File: src/rtl/ctrl_msg_sender.sv
// Queues game-control messages and ships each one as a 22-bit frame over a
// 4-phase req/ack link, with overflow and ack-timeout detection.
module ctrl_msg_sender #(
    parameter int FIFO_DEPTH  = 4,
    parameter int ACK_TIMEOUT = 1000000
) (
    input  logic        clk,
    input  logic        rst,
    input  logic        transmit,
    input  logic        ctrl_en,
    input  logic        ctrl_move_dir,
    input  logic [4:0]  ctrl_block_x,
    input  logic [2:0]  ctrl_block_y,
    input  logic [3:0]  ctrl_msg_type,
    input  logic [5:0]  ctrl_card,
    input  logic [2:0]  ctrl_sel_len,
    input  logic        link_ack,
    output logic        link_req,
    output logic [21:0] link_data,
    output logic        busy,
    output logic        fifo_full,
    output logic        overflow,
    output logic        link_error,
    output logic        sent_pulse
);

    localparam int AW = (FIFO_DEPTH > 1) ? $clog2(FIFO_DEPTH) : 1;
    localparam int TW = (ACK_TIMEOUT > 1) ? $clog2(ACK_TIMEOUT + 1) : 1;
    localparam logic [AW:0]   FULL_CNT = (AW + 1)'(FIFO_DEPTH);
    localparam logic [TW-1:0] TMO_LAST = TW'(ACK_TIMEOUT - 1);

    typedef enum logic [1:0] {
        S_IDLE = 2'd0,
        S_REQ  = 2'd1,
        S_REL  = 2'd2
    } state_t;

    state_t        r_state;
    state_t        w_state_nxt;
    logic [21:0]   r_mem [FIFO_DEPTH];
    logic [AW-1:0] r_wptr;
    logic [AW-1:0] r_rptr;
    logic [AW:0]   r_count;
    logic [TW-1:0] r_tmo;
    logic [TW-1:0] w_tmo_nxt;
    logic          r_ack_meta;
    logic          r_ack_s;
    logic          r_link_req;
    logic [21:0]   r_link_data;
    logic          r_overflow;
    logic          r_link_error;
    logic          r_sent;
    logic          w_req_nxt;
    logic          w_load;
    logic          w_pop;
    logic          w_sent_nxt;
    logic          w_err_set;
    logic          w_full;
    logic          w_empty;
    logic          w_wr_req;
    logic          w_push;
    logic          w_drop;
    logic [21:0]   w_frame;

    assign w_frame = {ctrl_msg_type, ctrl_block_x, ctrl_block_y,
                      ctrl_card, ctrl_sel_len, ctrl_move_dir};

    assign w_full   = (r_count == FULL_CNT);
    assign w_empty  = (r_count == '0);
    assign w_wr_req = ctrl_en & transmit;
    // A pop in the same cycle frees a slot, so a push into a full FIFO still lands.
    assign w_push   = w_wr_req & (~w_full | w_pop);
    assign w_drop   = w_wr_req & w_full & ~w_pop;

    always_ff @(posedge clk) begin
        if (w_push) begin
            r_mem[r_wptr] <= w_frame;
        end
    end

    always_ff @(posedge clk or posedge rst) begin
        if (rst) begin
            r_wptr     <= '0;
            r_rptr     <= '0;
            r_count    <= '0;
            r_overflow <= 1'b0;
        end else begin
            if (w_push) begin
                r_wptr <= r_wptr + AW'(1);
            end
            if (w_pop) begin
                r_rptr <= r_rptr + AW'(1);
            end
            case ({w_push, w_pop})
                2'b10:   r_count <= r_count + (AW + 1)'(1);
                2'b01:   r_count <= r_count - (AW + 1)'(1);
                default: r_count <= r_count;
            endcase
            if (w_drop) begin
                r_overflow <= 1'b1;
            end
        end
    end

    always_ff @(posedge clk or posedge rst) begin
        if (rst) begin
            r_ack_meta <= 1'b0;
            r_ack_s    <= 1'b0;
        end else begin
            r_ack_meta <= link_ack;
            r_ack_s    <= r_ack_meta;
        end
    end

    always_ff @(posedge clk or posedge rst) begin
        if (rst) begin
            r_state      <= S_IDLE;
            r_tmo        <= '0;
            r_link_req   <= 1'b0;
            r_link_data  <= '0;
            r_sent       <= 1'b0;
            r_link_error <= 1'b0;
        end else begin
            r_state    <= w_state_nxt;
            r_tmo      <= w_tmo_nxt;
            r_link_req <= w_req_nxt;
            r_sent     <= w_sent_nxt;
            if (w_load) begin
                r_link_data <= r_mem[r_rptr];
            end
            if (w_err_set) begin
                r_link_error <= 1'b1;
            end
        end
    end

    // The head entry stays queued until the release phase ends, so a request
    // timeout simply re-sends it from IDLE.
    always_comb begin
        w_state_nxt = r_state;
        w_tmo_nxt   = '0;
        w_req_nxt   = r_link_req;
        w_load      = 1'b0;
        w_pop       = 1'b0;
        w_sent_nxt  = 1'b0;
        w_err_set   = 1'b0;
        case (r_state)
            S_IDLE: begin
                w_req_nxt = 1'b0;
                if (!w_empty && !r_ack_s) begin
                    w_load      = 1'b1;
                    w_req_nxt   = 1'b1;
                    w_state_nxt = S_REQ;
                end
            end
            S_REQ: begin
                if (r_ack_s) begin
                    w_req_nxt   = 1'b0;
                    w_state_nxt = S_REL;
                end else if (r_tmo == TMO_LAST) begin
                    w_err_set   = 1'b1;
                    w_req_nxt   = 1'b0;
                    w_state_nxt = S_IDLE;
                end else begin
                    w_tmo_nxt = r_tmo + TW'(1);
                end
            end
            S_REL: begin
                if (!r_ack_s) begin
                    w_pop       = 1'b1;
                    w_sent_nxt  = 1'b1;
                    w_state_nxt = S_IDLE;
                end else if (r_tmo == TMO_LAST) begin
                    w_err_set   = 1'b1;
                    w_pop       = 1'b1;
                    w_state_nxt = S_IDLE;
                end else begin
                    w_tmo_nxt = r_tmo + TW'(1);
                end
            end
            default: begin
                w_req_nxt   = 1'b0;
                w_state_nxt = S_IDLE;
            end
        endcase
    end

    assign link_req   = r_link_req;
    assign link_data  = r_link_data;
    assign busy       = (r_state != S_IDLE) | ~w_empty;
    assign fifo_full  = w_full;
    assign overflow   = r_overflow;
    assign link_error = r_link_error;
    assign sent_pulse = r_sent;

endmodule

File: config.mk
export PLATFORM = ihp-sg13g2
export DESIGN_NAME = ctrl_msg_sender
export DESIGN_NICKNAME = d
export VERILOG_FILES = /design/src/rtl/ctrl_msg_sender.sv
export SDC_FILE = /design/constraint.sdc
export NUM_CORES = 1
export LEC_CHECK = 0
export ABC_AREA = 1
export BUFFER_PORTS_ARGS = -buffer_cell sg13g2_buf_2
export CAP_MARGIN = 10
export CORE_ASPECT_RATIO = 1.25
export CORE_MARGIN = 20
export CORE_UTILIZATION = 40
export DETAILED_ROUTE_END_ITERATION = 16
export SETUP_SLACK_MARGIN = 0.05
export SYNTH_ARGS = -nofsm -noshare
export SYNTH_HDL_FRONTEND = slang
export SYNTH_SLANG_ARGS = --single-unit
File: constraint.sdc
create_clock -name clk -period 3.4 [get_ports clk]
set_input_delay 0.34 -clock clk [delete_from_list [all_inputs] [get_ports clk]]
set_output_delay 0.34 -clock clk [all_outputs]
set_load 0.1 [all_outputs]
## Word level (Yosys, flattened, before mapping)

Memories as Yosys holds them, arrays and structs flattened. A register that Yosys moved wholly into a read port is not among the register bits.
Index checks and enable logic that the tools add are counted.

| storage, ports and cells | value |
|---|---|
| flip-flop bits (word level) | 35 |
| logic and storage cells | 68 |
| memory bits (writable) | 88 |
| bits in read-only memories | 0 |
| bits in latches | 0 |
| memories | 1 |
| output and inout port bits | 28 |
| input port bits | 27 |

Memories:

| name | words | bits a word | read ports | clocked after memory_dff | wr ports | line | source |
|---|---|---|---|---|---|---|---|
| r_mem | 4 | 22 | 1 | 1 | 1 | 40 | `logic [21:0] r_mem [FIFO_DEPTH];` |

| operators by class | value |
|---|---|
| $lt $le $gt $ge | 0 |
| shift-type cells | 0 |
| equality and inequality tests | 8 |
| mux-type cells | 25 |
| add/sub/neg operators | 5 |
| bitwise gates (word level) | 10 |
| reduce and logical (&&, ||, !) cells | 8 |
| divide/modulo/power cells | 0 |
| multiply operators | 0 |

Operators by type and width:

| kind | count |
|---|---|
| 20-bit 2-to-1 mux | 3 |
| 20-bit case mux with 2 select lines | 1 |
| 20-bit by 1-bit adder with 20-bit output, second input constant | 1 |
| 20-bit == test, second input constant | 1 |
| 1-bit 2-to-1 mux | 13 |
| 2-bit 2-to-1 mux | 4 |
| 2-bit case mux with 3 select lines | 1 |
| 3-bit case mux with 2 select lines | 1 |
| 2-bit by 1-bit adder with 2-bit output, second input constant | 2 |
| 1-bit AND | 4 |
| 2-bit by 1-bit == test with 1-bit output, second input constant | 2 |
| 2-bit == test, second input constant | 2 |
| 1-bit NOT | 4 |
| 2-bit nonzero test | 2 |
| 3-bit by 1-bit adder with 3-bit output, second input constant | 1 |
| 3-bit == test, second input constant | 1 |
| 3-bit zero test | 1 |
| 3-bit != test, second input constant | 1 |
| 1-bit case mux with 3 select lines | 1 |
| 3-bit by 1-bit subtractor with 3-bit output, second input constant | 1 |
| 1-bit zero test | 2 |
| 2-bit zero test | 1 |
| 2-bit != test, second input constant | 1 |
| 1-bit bitwise OR | 2 |
| other kinds (3) | 3 |

## Depth between registers and ports, before layout

Gate-level depths: netlist (run 1).

| depth | value |
|---|---|
| word-level depth | 8 |
| mapped depth | 16 |
| mapped depth without buffers | 14 |

## Worst setup path before layout (run 1)

Ideal clock, no wire load.

| timing | value |
|---|---|
| path kind | reg2reg |
| start point | register r_count[0] |
| end point | memory r_mem[0][0] |
| data required time | 3278 ps |
| period minus slack after synthesis | 1855 ps |
| setup time | 122 ps |
| stages on the path, launching flop included | 10 |
| setup slack | 1545 ps |
| arrival | 1733 ps |
| cells stage by stage | dfrbpq_1 > nor2_1 > inv_1 > nor2_1 > nand3_1 > nand2_2 > nor2_1 > nand2_2 > buf_4 > mux2_1 |

| between the ends | value |
|---|---|
| cells in the longest elaborated chain, start to end | 6 |

RTL lines:

| what | line | source |
|---|---|---|
| from (decl) | 43 | `logic [AW:0] r_count;` |
| from (signal assigned) | 95 | `2'b10: r_count <= r_count + (AW + 1)'(1);` |
| from (signal assigned) | 96 | `2'b01: r_count <= r_count - (AW + 1)'(1);` |
| from (signal assigned) | 97 | `default: r_count <= r_count;` |
| 3-bit == test | 68 | `assign w_full = (r_count == FULL_CNT);` |
| named net fifo_full | 21 | `output logic fifo_full,` |
| 1-bit NOT | 72 | `assign w_push = w_wr_req & (~w_full \| w_pop);` |
| 1-bit bitwise OR | 72 |  |
| 1-bit AND | 72 |  |
| 1-bit 2-to-1 mux | 76 | `if (w_push) begin` |
| 1-bit 2-to-1 mux (implied by the code) | 77 | `r_mem[r_wptr] <= w_frame;` |
| to (decl) | 40 |  |

The timed path passes the listed nets, and every way through them passes these cells.

## Final worst setup path (run 1)

| timing | value |
|---|---|
| start point | register r_tmo[2] |
| end point | memory r_mem[2][11] |

| between the ends | value |
|---|---|
| cells in the longest elaborated chain, start to end | 8 |

RTL lines:

| what | line | source |
|---|---|---|
| from (decl) | 44 | `logic [TW-1:0] r_tmo;` |
| from (signal assigned) | 125 | `r_tmo <= w_tmo_nxt;` |
| 20-bit == test | 173 | `end else if (r_tmo == TMO_LAST) begin` |
| 1-bit 2-to-1 mux | 173 |  |
| 1-bit 2-to-1 mux | 169 | `if (!r_ack_s) begin` |
| 1-bit 2-to-1 mux | 147 | `case (r_state)` |
| 1-bit bitwise OR | 72 |  |
| 1-bit AND | 72 |  |
| 1-bit 2-to-1 mux | 76 |  |
| 1-bit 2-to-1 mux (implied by the code) | 77 |  |

No other way between the ends.

==> results.json, run 1 <==
{
  "worst_hold_slack_ps": 60.3,
  "vdd_drop_max_mv": 6.56,
  "synth_seq_area_share": 0.609,
  "slowest_delay_ps": 240,
  "r2r_setup_slack_ps": 1220,
  "path_cells": "inv_8 > nor3_2 > nand2_1 > inv_1 > nand2_1 > inv_1 > nand4_1 > nand2b_1 > nand3_1 > nand2_2 > nor2_1 > nand2_1 > buf_1 > buf_1 > buf_1 > nor2_1 > a21oi_1",
  "grt.overflow.total": 0,
  "worst_pin_slew_ps": 322,
  "routed_wl_um": 19600,
  "die-area_mm2": 0.0445,
  "coreArea_mm2": 0.0282,
  "hold_start": "link_ack",
  "fin_crit_ps": 2180,
  "slew_viol_final": 0,
  "relSlewSlack": 0.872,
  "drt_iter0_markers": 167,
  "fmax_mhz": 460,
  "route.metal3.wl_um": 8480,
  "drv_fanout": 1,
  "crit_fanout": 8,
  "violations": "max-fanout violations",
  "min_period_over_period": 0.640,
  "max_cap_viol_count": 0,
  "ys_seq_elements": 145,
  "first_pass_iters": 4,
  "antenna_left": 0,
  "io_pins": 55,
  "cts_setup_buffers": 0,
  "cts_tree": "done",
  "num_vias": 4473,
  "areaGrowthSynthToFinish_pct": 23.8,
  "worstHoldPathType": "input pin to flop",
  "dp_hpwl_um": 14700,
  "antenna_found_initial": 0,
  "drive_gt1_frac": 0.146,
  "cts_root_buf": "buf_8",
  "cts.sink_count": 145,
  "die_width_um": 193,
  "grt_max_degree": 17,
  "end_kind": "flop",
  "arrival_ps": 2420,
  "synth_area_per_cell_um2": 19.9,
  "setup_viol": 0,
  "drcViolationCount": 0,
  "globalplace.congestion": 0.502,
  "grt_pass1_wl_um": 31400,
  "ys_types": 26,
  "numCtsBuffers": 49,
  "metal4_length_um": 202,
  "ctsResizeCount": 0,
  "syn_area_mm2": 0.0117,
  "crit_required_ps": 3640,
  "final_common_cell": "dfrbpq_1",
  "rsz0062_at_grt": "false",
  "grt_pass1_vias": 4805,
  "cp-startpoint": "r_tmo[2]",
  "hold_viol_final": 0,
  "status": "finished, violations left",
  "p_per_area_mw_per_mm2": 507,
  "clockBufferDepth": 3,
  "final_cell_mix": "145 x dfrbpq_1, 88 x mux2_1, 88 x tiehi",
  "grt_usage": 0.0611,
  "avgViaCountPerCell": 5.52,
  "diodes": 0,
  "clk_pin_slew_ps": 20,
  "crit_buf_inv": 6,
  "wl_metal2_um": 10900,
  "worstReg2RegStart": "r_tmo[2]",
  "post_drt_wl_per_cell_um": 24.2,
  "power_leakage_nw": 954,
  "crit_type": "flop to flop",
  "path_delay_family": "simple AND/OR/NAND/NOR gates",
  "die_y_um": 231,
  "n_tap_cell": 0,
  "cts_max_level": 5,
  "setup_total_negative_slack_ps": 0,
  "cp_slowest_cell": "dfrbpq_1",
  "ys_warn_count": 1,
  "insertion_delay_ps": 370,
  "n_fill_cell": 1574,
  "skew_ps": 5.46,
  "netlist_instances": 586,
  "ctsHoldBuffers": 0,
  "worst_setup_path_start_kind": "flop",
  "io_buffer_count": 54,
  "fin_nets": 824,
  "utilization": 0.512,
  "start_util": 0.414,
  "rows": 49
}
==> cells by family (layout without fill, tap and decap cells) <==
logic type	count (synthesis)	count (layout)	share of synthesized area
AND/OR/NAND/NOR	145	145	0.102
buffers and inverters	82	219	0.0503
AO/OA/AOI/OAI	118	118	0.0918
XOR/XNOR	7	7	0.00871
flip-flops	145	145	0.609
other	1	88	0.000622
multiplexers	88	88	0.137
==> routing by layer <==
| metal | track usage | up-vias | part of all wire |
|---|---|---|---|
| Metal5 | 0 | - | 0.00061 |
| Metal4 | 0 | 2 | 0.010 |
| Metal3 | 0.0960 | 46 | 0.43 |
| Metal2 | 0.154 | 1997 | 0.56 |
| Metal1 | - | 2428 | - |
==> final cells by class <==
type	instances	area (um^2)	share of cell area
repair buffers	102	838	0.0581
clock buffers	49	1500	0.104
flip-flops and latches	145	7100	0.492
clock inverters	15	81.6	0.00566
inverters	53	301	0.0209
tie cells	88	639	0.0443
multi-input cells	358	3960	0.275
==> Yosys cell counts <==
cell / number / area share
dfrbpq_1: 145 / 0.61
mux2_1: 88 / 0.14
nor2_1: 75 / 0.047
o21ai_1: 73 / 0.057
inv_1: 52 / 0.024
a21oi_1: 45 / 0.035
nand2_1: 26 / 0.016
buf_1: 18 / 0.011
nor3_1: 17 / 0.013
buf_4: 10 / 0.012
nand2_2: 6 / 0.0056
nand3_1: 6 / 0.0047
xnor2_1: 6 / 0.0075
nor3_2: 4 / 0.0056
nand4_1: 2 / 0.0019
nor2b_2: 2 / 0.0022
nor4_1: 2 / 0.0019
and2_1: 1 / 0.00078
buf_2: 1 / 0.00078
inv_8: 1 / 0.0016
nand2b_1: 1 / 0.00078
nand2b_2: 1 / 0.0012
nor2_2: 1 / 0.00093
nor2b_1: 1 / 0.00078
tiehi: 1 / 0.00062
xor2_1: 1 / 0.0012
==> report_power, final <==
| part | internal, W | switching [W] | total, W |
|---|---|---|---|
| Combinational | 0.000657 | 0.00115 | 0.00181 |
| Clock | 0.00141 | 0.000597 | 0.00200 |
| Sequential | 0.00327 | 0.000224 | 0.00349 |
| Total | 0.00533 | 0.00197 | 0.00731 |
==> state kept, by name, indices dropped and copies added (netlist names) <==
signal and count:
link_data 22, link_error 1, link_req 1, overflow 1
r_ack_meta 1, r_ack_s 1, r_count 3, r_mem 88
r_rptr 2, r_state 2, r_tmo 20, r_wptr 2
sent_pulse 1
==> worst paths after layout <==
| check | endpoint | depth (start not counted) |
|---|---|---|
| setup reg to reg | r_mem[2][11] | 17 |
| hold / removal | r_ack_meta | 1 |
| max in group asynchronous | link_data[10] | 4 |
| setup / recovery | r_mem[2][11] | 17 |
| hold reg to reg | r_ack_s | 0 |
| min in group asynchronous | link_error | 2 |
==> through the flow <==
step           cells  total power (W)  setup slack (ps)  area [um^2]
3_5_place_dp     746          0.00533              1210        12800
5_1_grt          810          0.00765               954        14400
6_report         810          0.00731              1220        14400
4_1_cts          810          0.00736              1190        14400
3_3_place_gp     746          0.00528              1300        12800
2_1_floorplan    673          0.00488              1540        12300
Note: power is estimated with default switching activity, not from simulation.
==> run 2: changes to the inputs <==
Clock period 3.4 ns to 1.85 ns, I/O delays scaled along.
==> run 2 against run 1 <==
Against the previous run: the flow still finishes with violations (max-fanout violations); non-clock buffer count rose by 24; setup slack worse by 1200 ps; register-to-register slack worse by 1200 ps; largest power group unchanged; first-iteration DRC count rose by 3.6%; core utilization rose by 1.3 points; die area unchanged; critical path depth down 5; count of clock-buffer cells in the layout unchanged; sequential share of layout area decreased by 1.2 points; cell count is 3.0% higher; total power up 85%; cell area grew 2.5%.
==> results.json, run 2 (synthesized netlist as in run 1, its figures left out) <==
{
  "status": "finished, violations left",
  "violations": "max-fanout violations",
  "dp_hpwl_um": 14900,
  "slowest_delay_ps": 220,
  "grtUsagemetal3": 0.0982,
  "cts_max_level": 5,
  "min_period_over_period": 0.978,
  "grt.overflow.total": 0,
  "crit_required_ps": 2100,
  "largest_reg_flops": 88,
  "regArea_mm2": 0.00711,
  "largest_register": "r_mem",
  "clk_pin_slew_ps": 30,
  "metal4_length_um": 296,
  "worstHoldPathType": "input pin to flop",
  "post_dp_cell_area_mm2": 0.0130,
  "p_total_w": 0.0135,
  "grtUsagemetal2": 0.155,
  "drcViolationCount": 0,
  "power_leakage_nw": 943,
  "start_util": 0.414,
  "path_cells": "nand2_2 > nor3_2 > nand4_1 > nor3_2 > nand3_1 > nor3_2 > nand3_1 > buf_4 > nor3_2 > nand2_2 > nand2b_2 > nor2b_2",
  "cp_slowest_cell": "nand4_1",
  "worst_setup_path_start_kind": "flop",
  "io_buffer_count": 54,
  "cts.sink_count": 145,
  "slew_viol_final": 0,
  "seqPwrFrac": 0.476,
  "relSlewSlack": 0.873,
  "die_y_um": 231,
  "pre_cts_ws_ps": 55.2,
  "rsz0062_at_grt": "true",
  "end_kind": "flop",
  "setup_viol": 0,
  "setup_ws_ps": 41.0,
  "power.share.switching": 0.271,
  "final_common_cell": "dfrbpq_1",
  "crit_type": "flop to flop",
  "route.metal3.wl_um": 8720,
  "grt_util_metal4": 0,
  "cts_tree": "done",
  "die-area_mm2": 0.0445,
  "diodes": 0,
  "design_area_mm2": 0.0148,
  "io_pins": 55,
  "final_cell_mix": "142 x dfrbpq_1, 88 x mux2_1, 88 x tiehi",
  "clockPowerShare": 0.273,
  "areaGrowthSynthToFinish_pct": 26.9,
  "coreArea_mm2": 0.0282,
  "cts_root_buf": "buf_8",
  "rows": 49,
  "num_vias": 4610,
  "path_delay_family": "simple AND/OR/NAND/NOR gates",
  "avgViaCountPerCell": 5.53,
  "post_drt_wl_per_cell_um": 24.3,
  "setup_total_negative_slack_ps": 0,
  "antenna_found_initial": 0,
  "numCtsBuffers": 49,
  "globalplace.congestion": 0.496,
  "fin_nets": 848,
  "crit_buf_inv": 1,
  "antenna_left": 0,
  "routed_wl_um": 20300,
  "hold_viol_final": 0,
  "first_pass_iters": 4,
  "n_tap_cell": 0,
  "drive_gt1_frac": 0.176,
  "grt_pass1_wl_um": 32000,
  "arrival_ps": 2060,
  "max_cap_viol_count": 0,
  "clockBufferDepth": 3,
  "top_usage_layer": "Metal2",
  "switchingPower_w": 0.00366,
  "grt_max_degree": 17,
  "multi_input_area_mm2": 0.00397,
  "crit_fanout": 4,
  "skew_ps": 7.29,
  "wl_metal2_um": 11200,
  "fin_crit_ps": 1810,
  "fmax_mhz": 553,
  "insertion_delay_ps": 370,
  "timing.critical_path.mode_cell": "nor3_2",
  "power.share.combinational": 0.251,
  "n_fill_cell": 1528,
  "p_per_area_mw_per_mm2": 914,
  "drt_iter0_markers": 173,
  "p_int_w": 0.00986,
  "die_width_um": 193,
  "vdd_drop_max_mv": 12.3,
  "grt_usage": 0.0620,
  "grt_pass1_vias": 4949,
  "drv_fanout": 1,
  "worst_pin_slew_ps": 319
}
run 2: cell types whose count changed in the layout (fill, tap and decap cells not counted), sizes merged:
cell	previous run	this run
buf	151	171
dlygate4sd3	0	4
run 2: layout make-up:
type,instances,area share
sequential,145,0.481
multi-input combinational,358,0.269
clock buffer,49,0.102
timing repair buffer,126,0.0797
tie,88,0.0432
inverter,53,0.0206
clock inverter,15,0.00552
run 2: timing repair:
item	4_1_cts	5_1_grt
hold buffers	4	0
gates resized for setup	0	17
setup endpoints to repair	0	90
endpoints found under the hold margin	4	0
setup buffers	0	14
run 2: worst min-delay path: cells and delay by family:
kind / cells / cell delay [ps]
simple gates: 1 / 60
buf+inv: 1 / 70
compound gates: 1 / 30
run 2: power by group through the flow:
stage	clock network [W]	logic [W]	registers, W
after floorplan	0	0.00180	0.00718
after global placement	0	0.00331	0.00644
after detailed placement	0	0.00337	0.00648
after CTS	0.00373	0.00341	0.00645
after global routing	0.00388	0.00369	0.00654
final	0.00369	0.00340	0.00643
run 2: per-stage QoR:
| step | hold WS (ps) | std cells | utilization |
|---|---|---|---|
| after global placement | 192 | 752 | 0.460 |
| after floorplan | 184 | 673 | - |
| after global routing | 3.03 | 834 | 0.525 |
| after detailed placement | 195 | 752 | 0.460 |
| final | 20.2 | 834 | 0.525 |
| after CTS | 0.490 | 820 | 0.518 |
run 2: routing by layer:
metal   vias up  share of wire
Metal4        2          0.015
Metal3       61           0.43
Metal1     2487              -
Metal5        -        0.00035
Metal2     2060           0.55
run 2: final timing paths:
kind                                      start            end  slack, ps  depth (start not counted)
worst max-delay path                   r_tmo[1]      r_tmo[19]         40                         12
worst min-delay path            ctrl_sel_len[2]    r_mem[2][3]         20                          3
worst max register to register         r_tmo[1]      r_tmo[19]         40                         12
worst min register to register       r_ack_meta        r_ack_s        200                          0
max in group asynchronous                   rst  link_data[13]       1170                          4
min in group asynchronous                   rst       r_tmo[0]        170                          2
==> run 3: changes to the inputs <==
Settings changed: CORE_ASPECT_RATIO 1.25 to default, RECOVER_POWER from default to 25.
==> run 3 against run 2 <==
Against the previous run: the run still ends with max-fanout violations unresolved; clock power hardly changed; hold slack improved by 2.1 ps; combinational power is essentially flat; die area is 0.19% lower; sequential share of layout area is 0.15 points lower; global-route usage is essentially flat; cell area grew 0.31%; cell count increased by 0.72%; critical path depth is 1 higher; sequential cell count unchanged; clock skew increased by 3.5 ps.
==> results.json, run 3 (synthesized netlist as in run 1, its figures left out) <==
{
  "path_cells": "nand2_2 > nor3_2 > buf_1 > nand4_1 > nor3_2 > nand3_1 > nor3_2 > nand3_1 > buf_4 > nor3_2 > nand2_2 > nand2b_2 > nor2b_2",
  "die_y_um": 211,
  "clockBufferDepth": 3,
  "cp_slowest_cell": "dfrbpq_2",
  "areaGrowthSynthToFinish_pct": 27.2,
  "grt.overflow.total": 0,
  "worst_setup_path_start_kind": "flop",
  "insertion_delay_ps": 370,
  "setup_viol": 0,
  "grt_pass1_wl_um": 32200,
  "hold_viol_final": 0,
  "cts_root_buf": "buf_8",
  "slowest_delay_ps": 190,
  "avgViaCountPerCell": 5.49,
  "die-area_mm2": 0.0444,
  "first_pass_iters": 4,
  "min_period_over_period": 0.964,
  "grt_max_degree": 17,
  "antenna_found_initial": 0,
  "final_common_cell": "dfrbpq_1",
  "num_vias": 4612,
  "fin_nets": 854,
  "drive_gt1_frac": 0.177,
  "status": "finished, violations left",
  "antenna_left": 0,
  "grt_pass1_vias": 5005,
  "max_cap_viol_count": 0,
  "relSlewSlack": 0.893,
  "globalplace.congestion": 0.490,
  "crit_required_ps": 2100,
  "cts.sink_count": 145,
  "worst_hold_slack_ps": 22.2,
  "final_cells": 840,
  "coreArea_mm2": 0.0283,
  "power_leakage_nw": 948,
  "routed_wl_um": 20200,
  "fmax_mhz": 561,
  "worstHoldPathType": "input pin to flop",
  "io_pins": 55,
  "fin_crit_ps": 1780,
  "rsz0062_at_grt": "true",
  "place_inst": 752,
  "post_drt_wl_per_cell_um": 24.0,
  "io_buffer_count": 54,
  "largest_register": "r_mem",
  "p_per_area_mw_per_mm2": 913,
  "skew_ps": 10.8,
  "arrival_ps": 2040,
  "crit_type": "flop to flop",
  "diodes": 0,
  "drt_iter0_markers": 194,
  "final_cell_mix": "142 x dfrbpq_1, 88 x mux2_1, 88 x tiehi",
  "start_util": 0.411,
  "timing.critical_path.mode_cell": "nor3_2",
  "drv_fanout": 1,
  "die_width_um": 211,
  "violations": "max-fanout violations",
  "n_tap_cell": 0,
  "drcViolationCount": 0,
  "clk_pin_slew_ps": 30,
  "slew_viol_final": 0,
  "largest_reg_flops": 88,
  "end_kind": "flop",
  "rows": 44,
  "numCtsBuffers": 49,
  "worst_pin_slew_ps": 269,
  "crit_fanout": 4,
  "cts_max_level": 5,
  "dp_hpwl_um": 14800,
  "grt_usage": 0.0624,
  "vdd_drop_max_mv": 8.31,
  "cts_tree": "done"
}
-- run 3: what timing repair did --
action                     CTS  global route
setup endpoints to repair   23            94
gates resized for setup      3            26
setup buffers                0            21
hold endpoints to repair     3             0
hold buffers                 3             0
pin swaps                    0             8
-- run 3: path summary, 6_finish.rpt --
path                                   from             to  slack (ps)  cells after the start
setup / recovery                   r_tmo[0]      r_tmo[19]          70                     13
hold / removal             ctrl_msg_type[1]   r_mem[2][19]          20                      3
setup reg to reg                   r_tmo[0]      r_tmo[19]          70                     13
hold reg to reg                  r_ack_meta        r_ack_s         190                      0
max in group asynchronous               rst  link_data[17]        1090                      4
min in group asynchronous               rst   link_data[0]         190                      2
-- run 3: cell type report --
class	instances	area, um^2
inverter	53	305
timing repair buffer	132	1210
multi-input combinational	358	3980
tie	88	639
sequential	145	7110
fill	1552	13500
clock buffer	49	1500
clock inverter	15	81.6
-- run 3: critical path: cells and delay by family, from the launching register on --
kind	cells	cell delay (ps)
flops	1	190
simple gates	11	1270
buf+inv	2	210
-- run 3: through the flow --
stage	total power [W]	area (um^2)	utilization	setup TNS, ps	setup slack [ps]
floorplan	0.00898	12300	-	0	265
global placement	0.00975	12900	0.456	0	77.4
detailed placement	0.00984	12900	0.456	0	41.7
CTS	0.0136	14600	0.514	0	50.7
global route	0.0142	14800	0.523	-127	-45.3
finish	0.0135	14800	0.523	0	66.8
-- run 3: routing by layer --
| layer | track usage | vias to the layer above | routed length (um) |
|---|---|---|---|
| Metal3 | 0.102 | 50 | 9020 |
| Metal1 | - | 2498 | - |
| Metal2 | 0.153 | 2064 | 11000 |
| Metal5 | 0 | - | 0 |
| Metal4 | 0 | 0 | 191 |
-- run 3: report_power, final --
part	switching, W	internal [W]	total [W]
sequential	0.000416	0.00601	0.00643
combinational	0.00214	0.00128	0.00341
clock	0.00112	0.00259	0.00371
